--- src/rtl/cosim_seq_pkg.sv ---
// Shared state encoding and constants for the co-simulation commit sequencer.
package cosim_seq_pkg;

    typedef enum logic [1:0] {
        IDLE = 2'd0,
        STEP = 2'd1,
        TRAP = 2'd2
    } seq_state_e;

    localparam int INST_LEN   = 32;
    localparam int HARTID_LEN = 32;

endpackage

--- src/rtl/cosim_bundle_fifo.sv ---
// Small register-based FIFO holding whole commit bundles; pointers wrap modulo DEPTH.
module cosim_bundle_fifo #(
    parameter int WIDTH = 8,
    parameter int DEPTH = 4
) (
    input  logic                   clock,
    input  logic                   reset,
    input  logic                   push,
    input  logic                   pop,
    input  logic [WIDTH-1:0]       wdata,
    output logic [WIDTH-1:0]       rdata,
    output logic                   full,
    output logic                   empty,
    output logic [$clog2(DEPTH):0] count
);

    localparam int PTR_W = $clog2(DEPTH);
    localparam int CNT_W = PTR_W + 1;
    localparam logic [CNT_W-1:0] DEPTH_C = CNT_W'(DEPTH);

    logic [WIDTH-1:0] mem_q [DEPTH];
    logic [PTR_W-1:0] wr_ptr_q, wr_ptr_d;
    logic [PTR_W-1:0] rd_ptr_q, rd_ptr_d;
    logic [CNT_W-1:0] count_q, count_d;
    logic             do_push_s, do_pop_s;

    // Qualify requests against the flags and compute next pointers and count.
    always_comb begin
        do_push_s = push && (count_q != DEPTH_C);
        do_pop_s  = pop && (count_q != {CNT_W{1'b0}});
        wr_ptr_d  = wr_ptr_q;
        rd_ptr_d  = rd_ptr_q;
        count_d   = count_q;
        if (do_push_s) begin
            wr_ptr_d = wr_ptr_q + PTR_W'(1);
        end else begin
            wr_ptr_d = wr_ptr_q;
        end
        if (do_pop_s) begin
            rd_ptr_d = rd_ptr_q + PTR_W'(1);
        end else begin
            rd_ptr_d = rd_ptr_q;
        end
        case ({do_push_s, do_pop_s})
            2'b10:   count_d = count_q + CNT_W'(1);
            2'b01:   count_d = count_q - CNT_W'(1);
            default: count_d = count_q;
        endcase
    end

    // Pointer and occupancy registers.
    always_ff @(posedge clock or posedge reset) begin
        if (reset) begin
            wr_ptr_q <= {PTR_W{1'b0}};
            rd_ptr_q <= {PTR_W{1'b0}};
            count_q  <= {CNT_W{1'b0}};
        end else begin
            wr_ptr_q <= wr_ptr_d;
            rd_ptr_q <= rd_ptr_d;
            count_q  <= count_d;
        end
    end

    // Entry storage, written at the write pointer on an accepted push.
    always_ff @(posedge clock or posedge reset) begin
        if (reset) begin
            for (int i = 0; i < DEPTH; i++) begin
                mem_q[i] <= {WIDTH{1'b0}};
            end
        end else if (do_push_s) begin
            mem_q[wr_ptr_q] <= wdata;
        end
    end

    assign rdata = mem_q[rd_ptr_q];
    assign full  = (count_q == DEPTH_C);
    assign empty = (count_q == {CNT_W{1'b0}});
    assign count = count_q;

endmodule

--- src/rtl/cosim_commit_sequencer.sv ---
// Serialises multi-lane commit bundles into one step-or-trap event per handshake,
// lanes in ascending order with a bundle's trap after its own steps.
module cosim_commit_sequencer
    import cosim_seq_pkg::*;
#(
    parameter int COMMIT_WIDTH = 2,
    parameter int XLEN         = 64,
    parameter int DEPTH        = 4
) (
    input  logic                         clock,
    input  logic                         reset,
    input  logic [COMMIT_WIDTH-1:0]      in_valid,
    input  logic [XLEN*COMMIT_WIDTH-1:0] in_pc,
    input  logic [32*COMMIT_WIDTH-1:0]   in_inst,
    input  logic [XLEN*COMMIT_WIDTH-1:0] in_wdata,
    input  logic [XLEN*COMMIT_WIDTH-1:0] in_mstatus,
    input  logic [COMMIT_WIDTH-1:0]      in_check,
    input  logic                         in_int_xcpt,
    input  logic [XLEN-1:0]              in_cause,
    output logic                         in_ready,
    output logic                         out_valid,
    input  logic                         out_ready,
    output logic                         out_is_trap,
    output logic [XLEN-1:0]              out_pc,
    output logic [31:0]                  out_inst,
    output logic [XLEN-1:0]              out_wdata,
    output logic [XLEN-1:0]              out_mstatus,
    output logic                         out_check,
    output logic [XLEN-1:0]              out_cause,
    output logic [$clog2(DEPTH):0]       occupancy,
    output logic                         idle
);

    localparam int LANE_W  = (COMMIT_WIDTH > 1) ? $clog2(COMMIT_WIDTH) : 1;
    localparam int ENTRY_W = COMMIT_WIDTH * (3 * XLEN + INST_LEN + 2) + 1 + XLEN;

    seq_state_e                   state_q, state_d;
    logic [LANE_W-1:0]            lane_q, lane_d;
    logic [ENTRY_W-1:0]           hold_q, hold_d;
    logic [ENTRY_W-1:0]           push_data_s, head_s;
    logic                         push_s, pop_s, fifo_full_s, fifo_empty_s;
    logic [COMMIT_WIDTH-1:0]      head_mask_s;
    logic                         head_found_s, next_found_s;
    logic [LANE_W-1:0]            head_lane_s, next_lane_s;

    logic [COMMIT_WIDTH-1:0]          h_mask_s, h_check_s;
    logic [XLEN*COMMIT_WIDTH-1:0]     h_pc_s, h_wdata_s, h_mstatus_s;
    logic [INST_LEN*COMMIT_WIDTH-1:0] h_inst_s;
    logic                             h_trap_s;
    logic [XLEN-1:0]                  h_cause_s;

    assign push_data_s = {in_valid, in_pc, in_inst, in_wdata, in_mstatus,
                          in_check, in_int_xcpt, in_cause};
    assign {h_mask_s, h_pc_s, h_inst_s, h_wdata_s, h_mstatus_s,
            h_check_s, h_trap_s, h_cause_s} = hold_q;
    assign head_mask_s = head_s[ENTRY_W-1 -: COMMIT_WIDTH];

    // Empty bundles (no lane, no trap) are dropped here rather than stored.
    assign in_ready = !fifo_full_s;
    assign push_s   = in_ready && ((|in_valid) || in_int_xcpt);

    cosim_bundle_fifo #(
        .WIDTH (ENTRY_W),
        .DEPTH (DEPTH)
    ) u_fifo (
        .clock (clock),
        .reset (reset),
        .push  (push_s),
        .pop   (pop_s),
        .wdata (push_data_s),
        .rdata (head_s),
        .full  (fifo_full_s),
        .empty (fifo_empty_s),
        .count (occupancy)
    );

    // Lowest set lane of the FIFO head, and next set lane above the current one.
    always_comb begin
        head_found_s = 1'b0;
        head_lane_s  = {LANE_W{1'b0}};
        next_found_s = 1'b0;
        next_lane_s  = {LANE_W{1'b0}};
        for (int i = COMMIT_WIDTH - 1; i >= 0; i--) begin
            if (head_mask_s[i]) begin
                head_found_s = 1'b1;
                head_lane_s  = LANE_W'(i);
            end else begin
                head_found_s = head_found_s;
            end
            if (h_mask_s[i] && (i > int'(lane_q))) begin
                next_found_s = 1'b1;
                next_lane_s  = LANE_W'(i);
            end else begin
                next_found_s = next_found_s;
            end
        end
    end

    // Sequencer next state: pop into the hold register, walk lanes, then trap.
    always_comb begin
        state_d = state_q;
        lane_d  = lane_q;
        hold_d  = hold_q;
        pop_s   = 1'b0;
        case (state_q)
            IDLE: begin
                if (!fifo_empty_s) begin
                    pop_s  = 1'b1;
                    hold_d = head_s;
                    if (head_found_s) begin
                        state_d = STEP;
                        lane_d  = head_lane_s;
                    end else begin
                        state_d = TRAP;
                        lane_d  = {LANE_W{1'b0}};
                    end
                end else begin
                    state_d = IDLE;
                end
            end
            STEP: begin
                if (out_ready) begin
                    if (next_found_s) begin
                        lane_d = next_lane_s;
                    end else if (h_trap_s) begin
                        state_d = TRAP;
                    end else begin
                        state_d = IDLE;
                    end
                end else begin
                    state_d = STEP;
                end
            end
            TRAP: begin
                if (out_ready) begin
                    state_d = IDLE;
                end else begin
                    state_d = TRAP;
                end
            end
            default: begin
                state_d = IDLE;
            end
        endcase
    end

    // State, lane index and hold register.
    always_ff @(posedge clock or posedge reset) begin
        if (reset) begin
            state_q <= IDLE;
            lane_q  <= {LANE_W{1'b0}};
            hold_q  <= {ENTRY_W{1'b0}};
        end else begin
            state_q <= state_d;
            lane_q  <= lane_d;
            hold_q  <= hold_d;
        end
    end

    // Event outputs come only from registered state, so they hold until handshake.
    always_comb begin
        out_valid   = 1'b0;
        out_is_trap = 1'b0;
        out_pc      = {XLEN{1'b0}};
        out_inst    = {INST_LEN{1'b0}};
        out_wdata   = {XLEN{1'b0}};
        out_mstatus = {XLEN{1'b0}};
        out_check   = 1'b0;
        out_cause   = {XLEN{1'b0}};
        case (state_q)
            STEP: begin
                out_valid   = 1'b1;
                out_pc      = h_pc_s[int'(lane_q)*XLEN +: XLEN];
                out_inst    = h_inst_s[int'(lane_q)*INST_LEN +: INST_LEN];
                out_wdata   = h_wdata_s[int'(lane_q)*XLEN +: XLEN];
                out_mstatus = h_mstatus_s[int'(lane_q)*XLEN +: XLEN];
                out_check   = h_check_s[lane_q];
            end
            TRAP: begin
                out_valid   = 1'b1;
                out_is_trap = 1'b1;
                out_cause   = h_cause_s;
            end
            default: begin
                out_valid = 1'b0;
            end
        endcase
    end

    assign idle = (state_q == IDLE) && fifo_empty_s;

endmodule

--- config.mk ---
export PLATFORM = ihp-sg13g2
export DESIGN_NAME = cosim_commit_sequencer
export DESIGN_NICKNAME = d
export VERILOG_FILES = /design/src/rtl/cosim_seq_pkg.sv /design/src/rtl/cosim_bundle_fifo.sv /design/src/rtl/cosim_commit_sequencer.sv
export SDC_FILE = /design/constraint.sdc
export NUM_CORES = 2
export LEC_CHECK = 0
export ABC_AREA = 1
export BUFFER_PORTS_ARGS = -buffer_cell sg13g2_buf_2
export CAP_MARGIN = 20
export CORE_MARGIN = 25
export CORE_UTILIZATION = 30
export DETAILED_ROUTE_END_ITERATION = 6
export PLACE_DENSITY = 0.54
export SETUP_SLACK_MARGIN = 0.2
export SYNTH_ARGS = -nofsm -noshare
export SYNTH_HDL_FRONTEND = slang
export SYNTH_SLANG_ARGS = --single-unit
--- constraint.sdc ---
create_clock -name clock -period 103.3 [get_ports clock]
set_input_delay 10.33 -clock clock [delete_from_list [all_inputs] [get_ports clock]]
set_output_delay 10.33 -clock clock [all_outputs]
set_load 0.005 [all_outputs]
==> run metrics <==
failing checks=max-fanout violations; Placed Instances=~15000; row count=234; core area=786000 sq um; FF-to-FF Start=u_fifo.rd_ptr_q[0]$_DFFE_PP0P_; critical setup path kind=in -> async; Hold Crit Class=reg -> reg; Place WS=just under 90000 ps; minimum clock period=roughly 14000 ps; Hold Startpoint=u_fifo.mem_q[686]$_DFFE_PP0P_; worst vdd rail ir drop=about 0.9 mV; root buf cell=buf_16; fin crit share=13.1%; maxcap violations=0; crit path max fanout=8; Max Clock Freq=74.0 MHz; multi-input logic area=75500 sq um; Final Max Slew Viols=0; post-synthesis net count=approximately 14000; Syn Area/Cell=about 18 sq um; total chip power=approximately 0.0045 W; first-pass GRT wire length=789000 microns; Die Footprint=slightly below 900000 sq um; top_reg_cell synth=dfrbpq_1; worst skew pair latency=around 510 ps; fin worst setup slack=around 90000 ps; Fin. Hold Viols=0; Worst setup startpoint=reset; CTS tree=done; Die H=approximately 940 microns; register area share after synthesis=between 50% and 60%; fraction of layout cells with a size suffix above 1=~18%; final number of setup-violating endpoints=0; largest net degree at the start of global routing=17; Ys Warns=1; drt wl/cell=34.8 microns; antenna-violating nets left=0; leakage=about 35000 nW; CP Capture Type=async pin; Worst Max-Slew Pin Slew=around 560 ps; Starting Density=slightly above 30%; CTS buffer count=approximately 390; number of global-route vias before repair=about 100k; number of H-tree levels=6; cell with the most instances after synthesis=o21ai_1; post-synth cell types=22; grt total ovfl=0; CP arrival=between 10000 and 15000 ps; vias per inst=slightly above 6; P per Cell Area=approximately 18 nW/um^2; clk buf depth=4; post-CTS setup repair buffer count=0; CP Launch Type=input pin; Hold WS=between 200 and 300 ps; total track usage=7.60%; post-CTS resize count=0; Nets=approximately 16000; outcome=complete, but fails checks; synth cell count leaders=3837 x o21ai_1, 2594 x dfrbpq_1, 1557 x inv_1, 1356 x nand2_2, 1264 x a21oi_1; tap cells=0; clock-pin transition on the worst setup and hold timing paths=about 20 ps; Clock Skews=approximately 27 ps; register area=127000 sq um; DRC Markers=0; routed wire length=approximately 540000 microns; num ports=just over 800; total negative slack=0 ps; vias post-DR=roughly 97000; synthesized cell area=about 240000 sq um; DP HPWL=between 400000 and 500000 microns; drt pass-1 iters=5; Gate Count Post-Synth=roughly 14000; max-fanout violation count=5; leading area contributor after synthesis=dfrbpq_1; GPL Wtd Cong=about 0.54; initial antenna violation count=11; CTS Hold Bufs=0; RSZ-0062 raised after global routing=no; non-filler cells, final=approximately 16000; Die X=approximately 940 microns; Starting DRT DRC Count=roughly 4800; tightest slew margin relative to the limit=slightly below 80%; PortBufs=between 800 and 900; area delta synth->final=6.49%; ranking of synthesized cells by area=dfrbpq_1 54%, o21ai_1 15%, buf_16 6.5%; CTS Sinks=between 2000 and 3000; Yosys reg bits=between 2000 and 3000; Layout fillers=just over 50000; Worst Path Required=between 100000 and 150000 ps; top-area cell type share of the netlist area=between 50% and 60%
[per-layer routing]
metal,wire (microns),part of all wire [%],track usage [%],vias to the layer above
Metal5,96,0.018,0,-
Metal4,9600,1.8,0.0435,19
Metal3,261000,48,13.4,1131
Metal2,273000,50,17.3,45800
Metal1,-,-,-,50300
[per-stage QoR]
step,utilization [%],instance area [sq um]
2_1_floorplan,-,237000
3_3_place_gp,29.5,232000
3_5_place_dp,29.5,232000
4_1_cts,32.2,253000
5_1_grt,32.2,253000
6_report,32.2,253000
[cell usage in the layout (no fill, tap or decap), types with 4 or more instances in the layout]
cell type  instances
nand2_2         1356
nor2_2           238
buf_1           1878
dfrbpq_1        2594
nand2_1          738
inv_1           1557
buf_2            815
nand3_1            5
inv_2              4
nor2_1           871
xnor2_1            6
o21ai_1         3837
buf_16           453
a21oi_1         1264
[path summary, 6_finish.rpt]
kind / slack, ps / cells after the start / endpoint
worst max-delay path: 89780 / 15 / u_fifo.mem_q[1345]$_DFFE_PP0P_
worst min-delay path: 280 / 2 / u_fifo.mem_q[686]$_DFFE_PP0P_
worst max register to register: 99350 / 17 / hold_q[359]$_DFFE_PP0P_
worst min register to register: 280 / 2 / u_fifo.mem_q[686]$_DFFE_PP0P_
max in group clock: 89800 / 14 / out_mstatus[44]
min in group asynchronous: 10100 / 2 / u_fifo.mem_q[664]$_DFFE_PP0P_
[logic make-up after synthesis]
logic type	synth area share (%)
XOR/XNOR	0.0367
AND/OR/NAND/NOR	12.3
flip-flops	53.6
buffers and inverters	14.6
AO/OA/AOI/OAI	19.5
[sequential cells by signal, summed over array words and instances, names as in the netlist]
name / cells
u_fifo.mem_q: 2068
hold_q: 516
u_fifo.count: 3
state_q: 2
u_fifo.rd_ptr_q: 2
u_fifo.wr_ptr_q: 2
lane_q: 1
[worst max-delay path: stages]
cell	delay (ps)
buf_2	60
inv_1	90
buf_1	330
buf_1	300
buf_1	240
buf_1	290
buf_1	220
buf_1	230
buf_1	260
buf_1	220
buf_1	230
buf_1	230
buf_1	250
buf_1	260
buf_1	270
[layout make-up]
class	instances	share of cell area (%)
flip-flops and latches	2594	50.3
clock inverters	2	0.00718
diodes	1	0.00215
multi-input cells	8323	29.9
clock buffers	453	8.13
repair buffers	2693	8.32
inverters	1560	3.36
[where the power goes]
group / internal, W / switching, W
Sequential: 0.00204 / 0.000179
Clock: 0.000636 / 0.000327
Combinational: 0.000429 / 0.000876
Total: 0.00311 / 0.00138
No activity file was read; power rests on OpenSTA's default activity.
